## src/rtl/alu_exec_unit.sv

```systemverilog
// alu_exec_unit: handshaked execute unit holding the GPR file, the SGPR
// (upper half of multiply results) and the {sign, zero, carry, overflow} flags.
// Single-cycle ALU/logic ops go through EXEC; MUL is an iterative shift-add.
//
// Ports:
//   clk, sys_rst         clock (rising edge), asynchronous active-high reset
//   in_valid / in_ready  instruction handshake; in_ready high only in IDLE
//   op, rdst, rsrc1,     instruction fields: opcode, destination, sources,
//   rsrc2, imm_mode, imm immediate select and zero-extended immediate
//   done, illegal        one-cycle retire pulse; illegal pulses with done
//   busy                 high while in EXEC or MUL
//   flags                {sign, zero, carry, overflow}
//   sgpr                 current special register
//   dbg_raddr/dbg_rdata  combinational GPR debug read port
module alu_exec_unit #(
    parameter int unsigned DW   = 16,
    parameter int unsigned NREG = 32,
    parameter int unsigned RAW  = 5,
    parameter int unsigned IMW  = 16
) (
    input  logic           clk,
    input  logic           sys_rst,
    input  logic           in_valid,
    output logic           in_ready,
    input  logic [4:0]     op,
    input  logic [RAW-1:0] rdst,
    input  logic [RAW-1:0] rsrc1,
    input  logic [RAW-1:0] rsrc2,
    input  logic           imm_mode,
    input  logic [IMW-1:0] imm,
    output logic           done,
    output logic           illegal,
    output logic           busy,
    output logic [3:0]     flags,
    output logic [DW-1:0]  sgpr,
    input  logic [RAW-1:0] dbg_raddr,
    output logic [DW-1:0]  dbg_rdata
);

    localparam int unsigned CW = $clog2(DW + 1);

    localparam logic [4:0] OP_MOVSGPR = 5'd0;
    localparam logic [4:0] OP_MOV     = 5'd1;
    localparam logic [4:0] OP_ADD     = 5'd2;
    localparam logic [4:0] OP_SUB     = 5'd3;
    localparam logic [4:0] OP_MUL     = 5'd4;
    localparam logic [4:0] OP_OR      = 5'd5;
    localparam logic [4:0] OP_AND     = 5'd6;
    localparam logic [4:0] OP_XOR     = 5'd7;
    localparam logic [4:0] OP_XNOR    = 5'd8;
    localparam logic [4:0] OP_NAND    = 5'd9;
    localparam logic [4:0] OP_NOR     = 5'd10;
    localparam logic [4:0] OP_NOT     = 5'd11;

    typedef enum logic [1:0] {
        S_IDLE = 2'd0,
        S_EXEC = 2'd1,
        S_MUL  = 2'd2
    } state_t;

    state_t         state_q, state_d;
    logic [4:0]     op_q, op_d;
    logic [RAW-1:0] rdst_q, rdst_d;
    logic           imm_mode_q, imm_mode_d;
    logic [DW-1:0]  a_q, a_d;
    logic [DW-1:0]  b_q, b_d;
    logic [DW-1:0]  hi_q, hi_d;
    logic [CW-1:0]  cnt_q, cnt_d;
    logic [DW-1:0]  gpr_q [NREG];
    logic [DW-1:0]  gpr_d [NREG];
    logic [DW-1:0]  sgpr_q, sgpr_d;
    logic [3:0]     flags_q, flags_d;
    logic           done_q, done_d;
    logic           illegal_q, illegal_d;
    logic           busy_q, busy_d;
    logic           in_ready_q, in_ready_d;

    logic [DW:0]    sum_w;
    logic [DW:0]    diff_w;
    logic [DW:0]    mac_w;
    logic [DW-1:0]  res_w;

    // Next-state, datapath and registered-output logic.
    always_comb begin
        state_d    = state_q;
        op_d       = op_q;
        rdst_d     = rdst_q;
        imm_mode_d = imm_mode_q;
        a_d        = a_q;
        b_d        = b_q;
        hi_d       = hi_q;
        cnt_d      = cnt_q;
        gpr_d      = gpr_q;
        sgpr_d     = sgpr_q;
        flags_d    = flags_q;
        done_d     = 1'b0;
        illegal_d  = 1'b0;
        res_w      = '0;

        sum_w  = {1'b0, a_q} + {1'b0, b_q};
        // Top bit of the extended difference is the unsigned borrow.
        diff_w = {1'b0, a_q} - {1'b0, b_q};
        // Shift-add step: b_q holds the remaining multiplier bits (low half of P).
        mac_w  = {1'b0, hi_q} + {1'b0, a_q & {DW{b_q[0]}}};

        case (state_q)
            S_IDLE: begin
                if (in_valid && in_ready_q) begin
                    op_d       = op;
                    rdst_d     = rdst;
                    imm_mode_d = imm_mode;
                    a_d        = gpr_q[rsrc1];
                    b_d        = imm_mode ? DW'(imm) : gpr_q[rsrc2];
                    hi_d       = '0;
                    cnt_d      = '0;
                    state_d    = (op == OP_MUL) ? S_MUL : S_EXEC;
                end
            end

            S_EXEC: begin
                state_d = S_IDLE;
                done_d  = 1'b1;
                case (op_q)
                    OP_MOVSGPR: gpr_d[rdst_q] = sgpr_q;
                    OP_MOV:     gpr_d[rdst_q] = imm_mode_q ? b_q : a_q;
                    OP_ADD: begin
                        res_w         = sum_w[DW-1:0];
                        gpr_d[rdst_q] = res_w;
                        flags_d = {res_w[DW-1], (res_w == '0), sum_w[DW],
                                   (a_q[DW-1] == b_q[DW-1]) && (res_w[DW-1] != a_q[DW-1])};
                    end
                    OP_SUB: begin
                        res_w         = diff_w[DW-1:0];
                        gpr_d[rdst_q] = res_w;
                        flags_d = {res_w[DW-1], (res_w == '0), diff_w[DW],
                                   (a_q[DW-1] != b_q[DW-1]) && (res_w[DW-1] != a_q[DW-1])};
                    end
                    OP_OR, OP_AND, OP_XOR, OP_XNOR, OP_NAND, OP_NOR, OP_NOT: begin
                        case (op_q)
                            OP_OR:   res_w = a_q | b_q;
                            OP_AND:  res_w = a_q & b_q;
                            OP_XOR:  res_w = a_q ^ b_q;
                            OP_XNOR: res_w = ~(a_q ^ b_q);
                            OP_NAND: res_w = ~(a_q & b_q);
                            OP_NOR:  res_w = ~(a_q | b_q);
                            default: res_w = ~a_q;
                        endcase
                        gpr_d[rdst_q] = res_w;
                        flags_d       = {res_w[DW-1], (res_w == '0), 2'b00};
                    end
                    // MUL never reaches EXEC, so only opcodes 12..31 land here.
                    default: illegal_d = 1'b1;
                endcase
            end

            S_MUL: begin
                // DW shift-add iterations, then one writeback cycle.
                if (cnt_q == CW'(DW)) begin
                    gpr_d[rdst_q] = b_q;
                    sgpr_d        = hi_q;
                    flags_d       = {hi_q[DW-1], ({hi_q, b_q} == '0), 2'b00};
                    state_d       = S_IDLE;
                    done_d        = 1'b1;
                end else begin
                    hi_d  = mac_w[DW:1];
                    b_d   = {mac_w[0], b_q[DW-1:1]};
                    cnt_d = cnt_q + CW'(1);
                end
            end

            default: state_d = S_IDLE;
        endcase

        busy_d     = (state_d != S_IDLE);
        in_ready_d = (state_d == S_IDLE);
    end

    // State and output registers.
    always_ff @(posedge clk or posedge sys_rst) begin
        if (sys_rst) begin
            state_q    <= S_IDLE;
            op_q       <= '0;
            rdst_q     <= '0;
            imm_mode_q <= 1'b0;
            a_q        <= '0;
            b_q        <= '0;
            hi_q       <= '0;
            cnt_q      <= '0;
            sgpr_q     <= '0;
            flags_q    <= '0;
            done_q     <= 1'b0;
            illegal_q  <= 1'b0;
            busy_q     <= 1'b0;
            in_ready_q <= 1'b1;
            for (int i = 0; i < NREG; i++) begin
                gpr_q[i] <= '0;
            end
        end else begin
            state_q    <= state_d;
            op_q       <= op_d;
            rdst_q     <= rdst_d;
            imm_mode_q <= imm_mode_d;
            a_q        <= a_d;
            b_q        <= b_d;
            hi_q       <= hi_d;
            cnt_q      <= cnt_d;
            sgpr_q     <= sgpr_d;
            flags_q    <= flags_d;
            done_q     <= done_d;
            illegal_q  <= illegal_d;
            busy_q     <= busy_d;
            in_ready_q <= in_ready_d;
            for (int i = 0; i < NREG; i++) begin
                gpr_q[i] <= gpr_d[i];
            end
        end
    end

    assign in_ready  = in_ready_q;
    assign done      = done_q;
    assign illegal   = illegal_q;
    assign busy      = busy_q;
    assign flags     = flags_q;
    assign sgpr      = sgpr_q;
    assign dbg_rdata = gpr_q[dbg_raddr];

endmodule

```

## config.mk

```make
export PLATFORM = asap7
export DESIGN_NAME = alu_exec_unit
export DESIGN_NICKNAME = d
export VERILOG_FILES = /design/src/rtl/alu_exec_unit.sv
export SDC_FILE = /design/constraint.sdc
export NUM_CORES = 2
export LEC_CHECK = 0
export BUFFER_PORTS_ARGS = -buffer_cell BUFx2_ASAP7_75t_R
export CAP_MARGIN = 20
export CELL_PAD_IN_SITES_DETAIL_PLACEMENT = 0
export CELL_PAD_IN_SITES_GLOBAL_PLACEMENT = 1
export CORE_UTILIZATION = 30
export CORNER = WC
export CTS_BUF_LIST = BUFx2_ASAP7_75t_R BUFx4_ASAP7_75t_R BUFx8_ASAP7_75t_R
export CTS_CLUSTER_DIAMETER = 40
export CTS_CLUSTER_SIZE = 16
export DETAILED_ROUTE_END_ITERATION = 8
export GPL_ROUTABILITY_DRIVEN = 1
export PLACE_DENSITY = 0.62
export SYNTH_ARGS = -nofsm -noshare
export SYNTH_HDL_FRONTEND = slang
export SYNTH_SLANG_ARGS = --single-unit
```

## constraint.sdc

```tcl
# times in ps, capacitances in fF
create_clock -name clk -period 5480 [get_ports clk]
set_input_delay 548 -clock clk [delete_from_list [all_inputs] [get_ports clk]]
set_output_delay 548 -clock clk [all_outputs]
set_load 2 [all_outputs]
```

==> flow_summary.yaml <==
timing:
  setup_tns_ps: 0
  finalClockSkew_ps: 17.5
  worstMarginPinSlew_ps: 317
  max-slew-margin-rel: 0.0101
  hold_violations: 0
  rsz0062_at_grt: "no"
  setup_violations: 0
  slew_viol_final: 0
  post-route-period-util: 0.338
  period_needed_ps: 1851
  fmax_mhz: 540
global_routing:
  track_usage: 0.151
  grt_max_degree: 89
  grt_pass1_vias: 66157
  grt_pass1_wl_um: 53700
  gr-total-overflow: 0
clocking:
  clk_pin_slew_ps: 32
  clkSinkCount: 602
  clk_latency_ps: 153
  cts_resized: 0
  cts_tree: "done"
  cts_max_level: 2
  postCtsSetupBuffers: 0
  clk_path_buf_depth: 3
  clockRootBuffer: "BUFx8"
  hold_buffers: 0
  numCtsBuffers: 43
logic_synthesis:
  synth.largest_area_cell: "DFFASRHQNx1"
  synth.distinct_cells: 47
  ys_async_sr_fraction: 1.00
  ys_seq_elements: 602
  synthCells: 7378
  ys_warn_count: 1
  synth_ff_type: "DFFASRHQNx1"
  yosysTopAreaCellShare: 0.262
  avgSynthCellArea_um2: 0.118
  seq_area_frac_synth: 0.262
  synthTopCellsByArea: "DFFASRHQNx1 26%, OA211x2 13%, NAND2x1 9.6%"
  synth_area_um2: 870
floorplanning:
  die_w_um: 55.8
  die_area_um2: 3120
  placementRows: 199
  coreArea_um2: 2890
  io_pins: 85
  start_util: 0.301
  die_height_um: 55.8
drt:
  dr.pass1.iters: 5
  wl_m3_um: 18700
  routedWlPerCell_um: 5.11
  num_vias: 85192
  dr_wl_m4_um: 7630
  routed_wl_um: 41400
  drc: 0
  via_per_inst: 10.5
  ant_nets: 0
  wl_m2_um: 13300
  drtIter0Drc: 2818
layout:
  synthToLayoutAreaGrowth_pct: 1.93
  final_cells: 8098
  antenna_cells: 0
  drive_above_1_share: 0.324
  post-route-util: 0.307
  final_nets: 7546
worst_setup_path:
  crit_path_start_kind: "primary input"
  worstSetupStartpoint: "dbg_raddr[1]"
  path_class: "in2out"
  crit_path_max_fanout: 88
  cp.arrival_ps: 1303
  r2r_setup_slack_ps: 4277
  r2r-start: "b_q[0]"
  cp-endpoint: "dbg_rdata[10]"
  crit_path_end_kind: "output pin"
  ff2ff_path_depth: 15
  cp.required_ps: 4932
  r2r-end: "gpr_q[184]"
placement:
  dp_hpwl_um: 28400
  place_congestion: 0.652
  placed_cells: 8044
  io_buffers: 84
min_path:
  hold_depth: 1
  hold_class: "reg2reg"
power:
  peakVddDrop_mv: 0.312
  p_leak_uw: 9.29
  p_per_area_nw_per_um2: 847
run_status:
  status: "finished, final reports clean"
job:
  cap_violations: 0
cell usage in the layout (no fill, tap or decap), types with 47 or more instances in the layout:
| cell | netlist | routed |
|---|---|---|
| OA211x2 | 970 | 970 |
| AOI22x1 | 84 | 84 |
| AO221x1 | 170 | 170 |
| OR3x1 | 632 | 632 |
| INVx1 | 531 | 517 |
| OA21x2 | 660 | 660 |
| OAI22x1 | 47 | 47 |
| OR2x2 | 83 | 83 |
| BUFx2 | 804 | 213 |
| AOI21x1 | 140 | 140 |
| OAI21x1 | 118 | 118 |
| XNOR2x2 | 58 | 58 |
| AND3x1 | 243 | 243 |
| AO21x1 | 653 | 651 |
| BUFx8 | 0 | 48 |
| DFFASRHQNx1 | 602 | 602 |
| AO32x1 | 92 | 92 |
| TIEHIx1 | 1 | 602 |
| NAND2x1 | 951 | 951 |
| AND2x2 | 152 | 152 |
| NOR2x1 | 102 | 102 |
power breakdown:
group          total [uW]  leakage (uW)  switching (uW)  internal, uW
Clock                59.3         0.149            37.6          21.6
Combinational         469          7.80             250           211
Sequential            223          1.35            67.6           154
Total                 751          9.29             355           387
worst min path at each step:
stage / startpoint / to / slack (ps)
global placement: gpr_q[495] / gpr_q[495] / 83
detailed placement: gpr_q[245] / gpr_q[245] / 84
floorplan: flags[3] / flags[3] / 79
finish: gpr_q[369] / gpr_q[369] / 84
CTS: gpr_q[245] / gpr_q[245] / 84
global route: gpr_q[245] / gpr_q[245] / 86
synth_stat cells, types with 7 or more instances:
cell / number
OR4x1: 14
AND5x1: 12
OR2x2: 83
XNOR2x2: 58
AO221x1: 170
BUFx2: 804
OA211x2: 970
MAJx2: 43
AND3x1: 243
AOI211x1: 7
AOI21x1: 140
AO21x1: 653
INVx1: 531
AOI22x1: 84
XOR2x2: 12
NOR2x1: 102
DFFASRHQNx1: 602
OA21x2: 660
AND2x2: 152
OAI21x1: 118
AO22x1: 39
OAI22x1: 47
AND4x1: 29
NAND2x1: 951
OA22x2: 31
BUFx3: 27
AO31x2: 7
OR3x1: 632
OA222x2: 13
AO32x1: 92
OA31x2: 9
registers in the layout (all words and copies together), names as in the netlist, 4 cells and up:
register	flops
cnt_q	5
a_q	16
flags	4
gpr_q	512
sgpr	16
b_q	16
rdst_q	5
hi_q	16
op_q	5
cell type report:
cell class | count | area [um2]
Clock buffer | 44 | 7.70
Clock inverter | 3 | 0.262
Fill cell | 13926 | 2000
Inverter | 537 | 24.0
Multi-Input combinational cell | 5398 | 556
Sequential cell | 602 | 228
Tap cell | 599 | 17.5
Tie cell | 602 | 26.3
Timing Repair Buffer | 313 | 26.8
per-stage QoR:
stage	worst slack (ps)	hold WS [ps]	power [uW]	cell area [um2]
2_1_floorplan	1291	79.0	590	896
3_3_place_gp	3663	82.6	673	877
5_1_grt	3625	85.8	764	886
6_report	3629	84.5	751	886
3_5_place_dp	3661	83.8	676	877
4_1_cts	3660	83.9	734	885
worst max-delay path: stages:
cell and delay, ps:
BUFx8 56, BUFx6f 78, BUFx5 154, NAND2x1 32, OA211x2 66, OR3x1 48
OA211x2 56, OR3x1 58, AND2x2 49, BUFx2 40
cell families after synthesis:
kind of cell | synth area share
buf+inv | 0.0986
other cells | 0.0000503
flops | 0.262
xor+xnor | 0.0129
compound gates | 0.392
fa+ha+maj | 0.00743
simple gates | 0.227
layer usage:
metal,GRT usage,vias up,share of wire
M7,0,-,0.000073
M6,0.00244,2,0.0028
M5,0.0365,49,0.039
M4,0.0878,923,0.18
M3,0.288,9412,0.45
M2,0.329,48537,0.32
M1,-,26269,-
(Power assumes the default switching activity.)
